[config.mk]
export PLATFORM = asap7
export DESIGN_NAME = ecc_sed_syndrome
export DESIGN_NICKNAME = d
export VERILOG_FILES = /design/src/rtl/ecc_sed_pkg.sv /design/src/rtl/ecc_sed_syndrome.sv
export SDC_FILE = /design/constraint.sdc
export NUM_CORES = 1
export LEC_CHECK = 0
export BUFFER_PORTS_ARGS = -buffer_cell BUFx2_ASAP7_75t_R
export CAP_MARGIN = 30
export CORE_AREA = 3 3 7.1 7.3
export CORNER = WC
export DETAILED_ROUTE_END_ITERATION = 16
export DIE_AREA = 0 0 10.1 10.3
export PLACE_DENSITY_LB_ADDON = 0.3
export SLEW_MARGIN = 40
export SYNTH_ARGS = -nofsm -noshare
export SYNTH_HDL_FRONTEND = slang
export SYNTH_SLANG_ARGS = --single-unit
[constraint.sdc]
# times in ps, capacitances in fF
create_clock -name vclk -period 160
set_clock_uncertainty 15 [all_clocks]
set_input_delay 0 -clock vclk [all_inputs]
set_output_delay 0 -clock vclk [all_outputs]
set_load 1 [all_outputs]
[src/rtl/ecc_sed_pkg.sv]
// Shared definitions for the single-error-detect (SED) encoder/checker pair.
// Holds the codeword geometry and the parity function both sides agree on.
package ecc_sed_pkg;

  localparam int DATA_W     = 12;
  localparam int CW_W       = DATA_W + 1;
  localparam int PARITY_BIT = DATA_W;

  typedef enum logic {
    OUT_EMPTY = 1'b0,
    OUT_FULL  = 1'b1
  } out_state_t;

  // Parity bit that makes the whole codeword XOR to 'odd'.
  function automatic logic sed_parity(input logic [DATA_W-1:0] data, input logic odd);
    return (^data) ^ odd;
  endfunction

endpackage

[src/rtl/ecc_sed_syndrome.sv]
// Combinational parity syndrome: 1 when the codeword weight disagrees with
// the configured parity sense.
module ecc_sed_syndrome #(
  parameter int CW_W       = ecc_sed_pkg::CW_W,
  parameter bit PARITY_ODD = 1'b0
) (
  input  logic [CW_W-1:0] codeword,
  output logic            syndrome
);

  assign syndrome = (^codeword) ^ PARITY_ODD;

endmodule

==> results.py, run 1 <==
metrics = {
    "grt": {
        "grt_max_degree": 2,
        "grtUsageTotal_pct": 0.810,
        "grt_overflow": 0,
        "grt_pass1_vias": 174,
        "grt_pass1_wl_um": 102,
    },
    "setup_path": {
        "end_kind": "primary output",
        "cp.arrival_ps": 201,
        "crit_path_start_kind": "input pin",
        "criticalPathCategory": "input pin to primary output",
        "cp_max_fo": 1,
        "cp.required_ps": 145,
    },
    "floorplan": {
        "die_area_sq_um": 104,
        "rows": 15,
        "die_w_um": 10.1,
        "die_h_um": 10.3,
        "initial_core_util_pct": 12.5,
        "io_pins": 14,
        "coreArea_sq_um": 16.4,
    },
    "layout": {
        "most-common-layout-cells": "7 x XNOR2x1, 7 x BUFx2, 3 x XNOR2x2, 3 x BUFx3",
        "clockBufferCount": 0,
        "antenna_cells": 0,
        "n_sequential_cell": 0,
        "nets": 41,
        "drive_gt1_share_pct": 65.4,
        "area_growth_pct": 120,
        "ff_latch_area_sq_um": 0,
        "n_fill_cell": 78,
        "final_area_sq_um": 4.52,
    },
    "hold_path": {
        "hold_start": "codeword[11]",
        "hold_path_end": "syndrome",
        "whs_path_depth": 5,
        "hold_path_class": "input pin to primary output",
    },
    "detailed_routing": {
        "m2Wirelength_um": 11,
        "avgRoutedWirePerCell_um": 1.23,
        "wl_m4_um": 15,
        "drc_errors": 0,
        "drtIter0Drc": 0,
        "wirelength_um": 69,
        "ant_nets": 0,
        "first_pass_iters": 1,
        "viasPerCell": 2.84,
        "vias": 159,
        "route.m3.wl_um": 13,
    },
    "run": {
        "cap_violations": 0,
    },
    "timing": {
        "tightest_slew_ps": 35.0,
        "fin_tns_setup_ps": -56.1,
        "finalHoldViolations": 0,
        "period_needed_ps": 216,
        "slew_headroom_pct": 89.1,
        "finalCritPeriodShare_pct": 135,
        "slew_viol_final": 0,
        "max_freq_mhz": 4630,
        "setup_viol": 1,
        "grt_setup_unrepaired": "yes",
        "fin_ws_ps": -56.1,
    },
    "clock_tree": {
        "cts_setup_buffers": 0,
        "ctsHoldBuffers": 0,
    },
    "synthesis": {
        "syn-num-nets": 25,
        "syn_inst": 12,
        "synth_top_area_cell": "XNOR2x1",
        "synth_area_leaders": "XNOR2x1 60%, XNOR2x2 23%, XOR2x1 17%",
        "yosysTopAreaCellShare_pct": 59.6,
        "syn_area_per_cell_sq_um": 0.171,
        "yosysSeqAreaShare_pct": 0,
        "ys_warn_count": 1,
        "syn_area_sq_um": 2.06,
        "synth_cell_type_count": 3,
    },
    "placement": {
        "portBuffers": 14,
        "post_dp_cell_area_sq_um": 3.95,
        "gp_congestion": 0.431,
        "hpwlAfterDp_um": 68.3,
    },
    "power_and_ir_drop": {
        "power_switching_uw": 11.7,
        "sequentialPowerShare_pct": 0,
        "p_total_uw": 34.7,
        "peakVddDrop_uv": 2650,
        "power.density_nw_per_um2": 7680,
        "swShare_pct": 33.6,
        "p_int_uw": 23.0,
        "comb_power_share_pct": 100.0,
        "leakage_nw": 47.5,
        "pwr-share-clk_pct": 0,
    },
    "status": {
        "status": "finished with violations",
        "failed_checks": "setup timing",
    },
}
power by group through the flow:
| stage | registers (mW) | logic (mW) | clock network, mW |
|---|---|---|---|
| floorplan | 0 | 0.0201 | 0 |
| global placement | 0 | 0.0308 | 0 |
| detailed placement | 0 | 0.0309 | 0 |
| CTS | 0 | 0.0356 | 0 |
| global route | 0 | 0.0370 | 0 |
| finish | 0 | 0.0347 | 0 |
how the worst max path moves through the flow:
| stage | to | depth (start not counted) | from | slack (ps) |
|---|---|---|---|---|
| final | syndrome | 6 | codeword[12] | -56 |
| after detailed placement | syndrome | 6 | codeword[0] | -68 |
| after floorplan | syndrome | 4 | codeword[6] | -8 |
| after global routing | syndrome | 6 | codeword[0] | -65 |
| after CTS | syndrome | 6 | codeword[0] | -58 |
| after global placement | syndrome | 6 | codeword[0] | -69 |
worst max-delay path: stages:
cell and delay (ps):
BUFx2 26, XOR2x1 41, XNOR2x1 36, XNOR2x1 36, XNOR2x1 32, BUFx3 29
synth_stat cells, drive strengths merged:
cell type   n
XNOR2      10
XOR2        2
final cells by class:
class / count / area, sq um / area share, %
repair buffers: 14 / 1.59 / 35.2
multi-input cells: 12 / 2.06 / 45.5
well taps: 30 / 0.875 / 19.4
per-layer routing:
layer | up-vias | GRT usage [%]
M6 | 0 | 0
M5 | 2 | 1.75
M4 | 15 | 1.02
M1 | 50 | -
M2 | 72 | 0.770
M7 | - | 0
M3 | 20 | 0.794
cell families (layout without fill, tap and decap cells):
| logic type | after synthesis | in the layout | share of synthesized area, % |
|---|---|---|---|
| xor gates and xnor gates | 12 | 12 | 100 |
| buffers and inverters | 0 | 14 | 0 |
metrics by stage:
| stage | setup WS (ps) | hold slack [ps] | util (%) | cells |
|---|---|---|---|---|
| after global placement | -69.2 | 90.3 | 24.1 | 56 |
| final | -56.1 | 83.5 | 27.6 | 56 |
| after CTS | -58.0 | 85.7 | 27.6 | 56 |
| after detailed placement | -68.2 | 91.4 | 24.1 | 56 |
| after global routing | -64.5 | 88.8 | 27.6 | 56 |
| after floorplan | -8.10 | 35.6 | - | 12 |
repair_timing:
item	CTS	global route
endpoints found under the setup margin	1	1
resized for setup	17	0
pin swaps	8	1
Power figures use the tool's default switching activity.
==> inputs of run 2 (changes only) <==
--- a/config.mk
+++ b/config.mk
@@ -9,6 +9,6 @@
 export CAP_MARGIN = 30
-export CORE_AREA = 3 3 7.1 7.3
+export CORE_AREA = 1 1 5.1 5.3
 export CORNER = WC
 export DETAILED_ROUTE_END_ITERATION = 16
-export DIE_AREA = 0 0 10.1 10.3
+export DIE_AREA = 0 0 6.1 6.3
 export PLACE_DENSITY_LB_ADDON = 0.3
@@ -18 +18,2 @@
 export SYNTH_SLANG_ARGS = --single-unit
+export TNS_END_PERCENT = 100
--- a/constraint.sdc
+++ b/constraint.sdc
@@ -5,2 +5,2 @@
 set_output_delay 0 -clock vclk [all_outputs]
-set_load 1 [all_outputs]
+set_load 5 [all_outputs]
==> results.py, run 2 (synthesis results as in run 1) <==
metrics = {
    "hold_path": {
        "whs_path_depth": 5,
        "hold_path_class": "input pin to primary output",
    },
    "floorplan": {
        "rows": 15,
        "io_pins": 14,
        "die_h_um": 6.30,
        "die_area_sq_um": 38.4,
        "die_w_um": 6.10,
        "coreArea_sq_um": 16.4,
        "initial_core_util_pct": 12.5,
    },
    "timing": {
        "tightest_slew_ps": 36.2,
        "slew_viol_final": 0,
        "slew_headroom_pct": 88.7,
        "finalCritPeriodShare_pct": 142,
        "max_freq_mhz": 4400,
        "period_needed_ps": 228,
        "setup_viol": 1,
        "grt_setup_unrepaired": "yes",
        "hold_ws_ps": 97.1,
        "fin_ws_ps": -67.5,
        "finalHoldViolations": 0,
    },
    "detailed_routing": {
        "ant_nets": 0,
        "m2Wirelength_um": 12,
        "vias": 137,
        "wl_m4_um": 17,
        "first_pass_iters": 1,
        "wirelength_um": 44,
        "route.m3.wl_um": 14,
        "avgRoutedWirePerCell_um": 0.786,
        "drc_errors": 0,
        "drtIter0Drc": 0,
        "viasPerCell": 2.45,
    },
    "grt": {
        "grt_overflow": 0,
        "grt_max_degree": 2,
        "grt_pass1_vias": 155,
        "grt_pass1_wl_um": 78,
        "grtUsageTotal_pct": 1.58,
    },
    "placement": {
        "place_inst": 56,
        "portBuffers": 14,
        "gp_congestion": 0.488,
    },
    "setup_path": {
        "worstPathCellList": "BUFx12f > XNOR2x2 > XNOR2x1 > XNOR2x1 > XNOR2x1 > BUFx3",
        "crit_path_start_kind": "input pin",
        "end_kind": "primary output",
        "cp.arrival_ps": 213,
        "worst_path_most_repeated_cell": "XNOR2x1",
        "criticalPathCategory": "input pin to primary output",
        "crit_start": "codeword[7]",
        "cp.required_ps": 145,
        "critPathSlowestCell": "XNOR2x2",
        "cp_max_fo": 1,
        "worstSetupEndpoint": "syndrome",
        "critPathMaxStageDelay_ps": 44,
    },
    "layout": {
        "finalNonFillerCells": 56,
        "most-common-layout-cells": "7 x XNOR2x1, 7 x BUFx2, 3 x XNOR2x2, 3 x BUFx12f, 3 x BUFx3",
        "n_sequential_cell": 0,
        "clockBufferCount": 0,
        "ff_latch_area_sq_um": 0,
        "drive_gt1_share_pct": 65.4,
        "antenna_cells": 0,
        "area_growth_pct": 126,
        "nets": 41,
    },
    "run": {
        "cap_violations": 0,
    },
    "power_and_ir_drop": {
        "power.density_nw_per_um2": 9050,
        "leakage_nw": 50.3,
        "peakVddDrop_uv": 2170,
        "p_total_uw": 42.0,
    },
    "clock_tree": {
        "ctsHoldBuffers": 0,
        "cts_setup_buffers": 0,
    },
    "status": {
        "status": "finished with violations",
        "failed_checks": "setup timing",
    },
}
run 2: worst min path at each step:
stage	startpoint	to	slack (ps)
after floorplan	codeword[11]	syndrome	54
after global placement	codeword[11]	syndrome	101
after detailed placement	codeword[11]	syndrome	101
after CTS	codeword[11]	syndrome	93
after global routing	codeword[11]	syndrome	104
final	codeword[11]	syndrome	97
run 2: stage by stage:
stage / setup TNS [ps] / setup slack (ps) / cell area, sq um / utilization, %
2_1_floorplan: -25.3 / -25.3 / 2.06 / -
3_3_place_gp: -81.3 / -81.3 / 3.95 / 24.1
3_5_place_dp: -83.2 / -83.2 / 3.95 / 24.1
4_1_cts: -67.5 / -67.5 / 4.61 / 28.1
5_1_grt: -73.1 / -73.1 / 4.64 / 28.3
6_report: -67.5 / -67.5 / 4.64 / 28.3
run 2: what timing repair did:
| action | in CTS | in global routing |
|---|---|---|
| endpoints found under the setup margin | 1 | 1 |
| resized for setup | 16 | 2 |
| pin swaps | 5 | 3 |
run 2: routing by layer:
| layer | part of all wire [%] | GRT usage, % |
|---|---|---|
| M6 | 0 | 0 |
| M4 | 39 | 2.41 |
| M7 | 0 | 0 |
| M5 | 0 | 0 |
| M3 | 32 | 2.28 |
| M2 | 27 | 3.37 |
run 2: layout make-up:
| class | instances | area, sq um |
|---|---|---|
| Fill cell | 85 | 11.8 |
| Multi-Input combinational cell | 12 | 2.06 |
| Tap cell | 30 | 0.875 |
| Timing Repair Buffer | 14 | 1.71 |
run 2: report_power, final:
part	internal (mW)	switching, mW	total (mW)
Sequential	0	0	0
Clock	0	0	0
Combinational	0.0238	0.0181	0.0420
run 2: critical path, delay by kind of cell:
kind / cells / cell delay, ps
xor gates and xnor gates: 4 / 155
buffers and inverters: 2 / 57
==> inputs of run 3 (changes only) <==
Settings changed: GPL_TIMING_DRIVEN set to 0, PLACE_DENSITY set to 0.35, PLACE_DENSITY_LB_ADDON 0.3 to not set.
Clock period 160 ps to 206 ps, I/O delays scaled along.
==> results.py, run 3 (synthesis results as in run 1) <==
metrics = {
    "status": {
        "status": "finished with violations",
        "failed_checks": "setup timing",
    },
    "grt": {
        "grt_pass1_vias": 182,
        "grt_max_degree": 2,
        "grtUsageTotal_pct": 1.62,
        "grt_overflow": 0,
        "grt_pass1_wl_um": 80,
    },
    "placement": {
        "gp_congestion": 0.457,
        "portBuffers": 14,
    },
    "clock_tree": {
        "cts_setup_buffers": 0,
        "ctsHoldBuffers": 0,
    },
    "timing": {
        "hold_ws_ps": 92.7,
        "finalHoldViolations": 0,
        "grt_setup_unrepaired": "yes",
        "slew_viol_final": 0,
        "period_needed_ps": 225,
        "fin_ws_ps": -19.0,
        "max_freq_mhz": 4450,
        "slew_headroom_pct": 89.3,
        "finalCritPeriodShare_pct": 109,
        "setup_viol": 1,
        "tightest_slew_ps": 34.3,
    },
    "layout": {
        "drive_gt1_share_pct": 65.4,
        "area_growth_pct": 128,
        "nets": 41,
        "clockBufferCount": 0,
        "n_fill_cell": 78,
        "antenna_cells": 0,
        "most-common-layout-cells": "7 x XNOR2x1, 7 x BUFx3, 3 x XNOR2x2, 3 x BUFx12f, 3 x BUFx2",
        "post-route-util_pct": 28.6,
        "n_sequential_cell": 0,
        "ff_latch_area_sq_um": 0,
    },
    "detailed_routing": {
        "vias": 141,
        "drc_errors": 0,
        "avgRoutedWirePerCell_um": 0.768,
        "first_pass_iters": 1,
        "wirelength_um": 43,
        "viasPerCell": 2.52,
        "ant_nets": 0,
        "drtIter0Drc": 0,
    },
    "floorplan": {
        "io_pins": 14,
        "die_area_sq_um": 38.4,
        "die_h_um": 6.30,
        "rows": 15,
        "initial_core_util_pct": 12.5,
        "coreArea_sq_um": 16.4,
        "die_w_um": 6.10,
    },
    "setup_path": {
        "critPathSlowestCell": "XNOR2x2",
        "worstPathCellList": "BUFx12f > XNOR2x2 > XNOR2x1 > XNOR2x1 > XNOR2x1 > BUFx3",
        "crit_path_start_kind": "input pin",
        "criticalPathCategory": "input pin to primary output",
        "cp_max_fo": 1,
        "cp.arrival_ps": 210,
        "cp.required_ps": 191,
        "critPathMaxStageDelay_ps": 45,
        "end_kind": "primary output",
        "worst_path_most_repeated_cell": "XNOR2x1",
    },
    "power_and_ir_drop": {
        "power.density_nw_per_um2": 7000,
        "leakage_nw": 52.2,
        "peakVddDrop_uv": 2660,
    },
    "hold_path": {
        "hold_path_class": "input pin to primary output",
    },
    "run": {
        "cap_violations": 0,
    },
}
-- run 3: cell types whose count changed in the layout (fill, tap and decap cells not counted) --
cell | previous run | this run
BUFx2 | 7 | 3
BUFx3 | 3 | 7
-- run 3: power by group --
group          total (mW)  internal (mW)  switching [mW]
Sequential              0              0               0
Combinational      0.0329         0.0189          0.0139
Clock                   0              0               0
-- run 3: layout make-up --
class,count,area (sq um),share of cell area [%]
timing repair buffer,14,1.76,37.6
multi-input combinational,12,2.06,43.8
tap,30,0.875,18.6
-- run 3: worst paths after layout --
path                      from  endpoint  slack, ps  cells after the start
hold / removal    codeword[11]  syndrome         93                      5
setup / recovery   codeword[1]  syndrome        -19                      6
-- run 3: per-stage QoR --
step	power, mW	TNS (ps)	cells	cell area [sq um]	worst slack, ps
final	0.0329	-19.0	56	4.69	-19.0
after global routing	0.0342	-24.9	56	4.69	-24.9
after CTS	0.0326	-20.4	56	4.53	-20.4
after detailed placement	0.0288	-35.9	56	3.95	-35.9
after global placement	0.0286	-33.7	56	3.95	-33.7
after floorplan	0.0207	0	12	2.06	20.7
-- run 3: timing repair --
| item | 4_1_cts | 5_1_grt |
|---|---|---|
| pin swaps | 10 | 2 |
| setup endpoints to repair | 1 | 1 |
| resized for setup | 18 | 4 |
| cloned | 0 | 0 |
-- run 3: critical path: cells and delay by family --
family,cells,cell delay [ps]
xor gates and xnor gates,4,152
buffers and inverters,2,56
-- run 3: per-layer routing --
layer	global-route usage, %	up-vias	share of wire [%]	wire [um]
M1	-	51	-	-
M4	0.344	6	14	6
M5	1.41	0	21	9
M6	0	0	0	0
M2	3.47	66	28	12
M7	0	-	0	0
M3	2.77	18	37	16
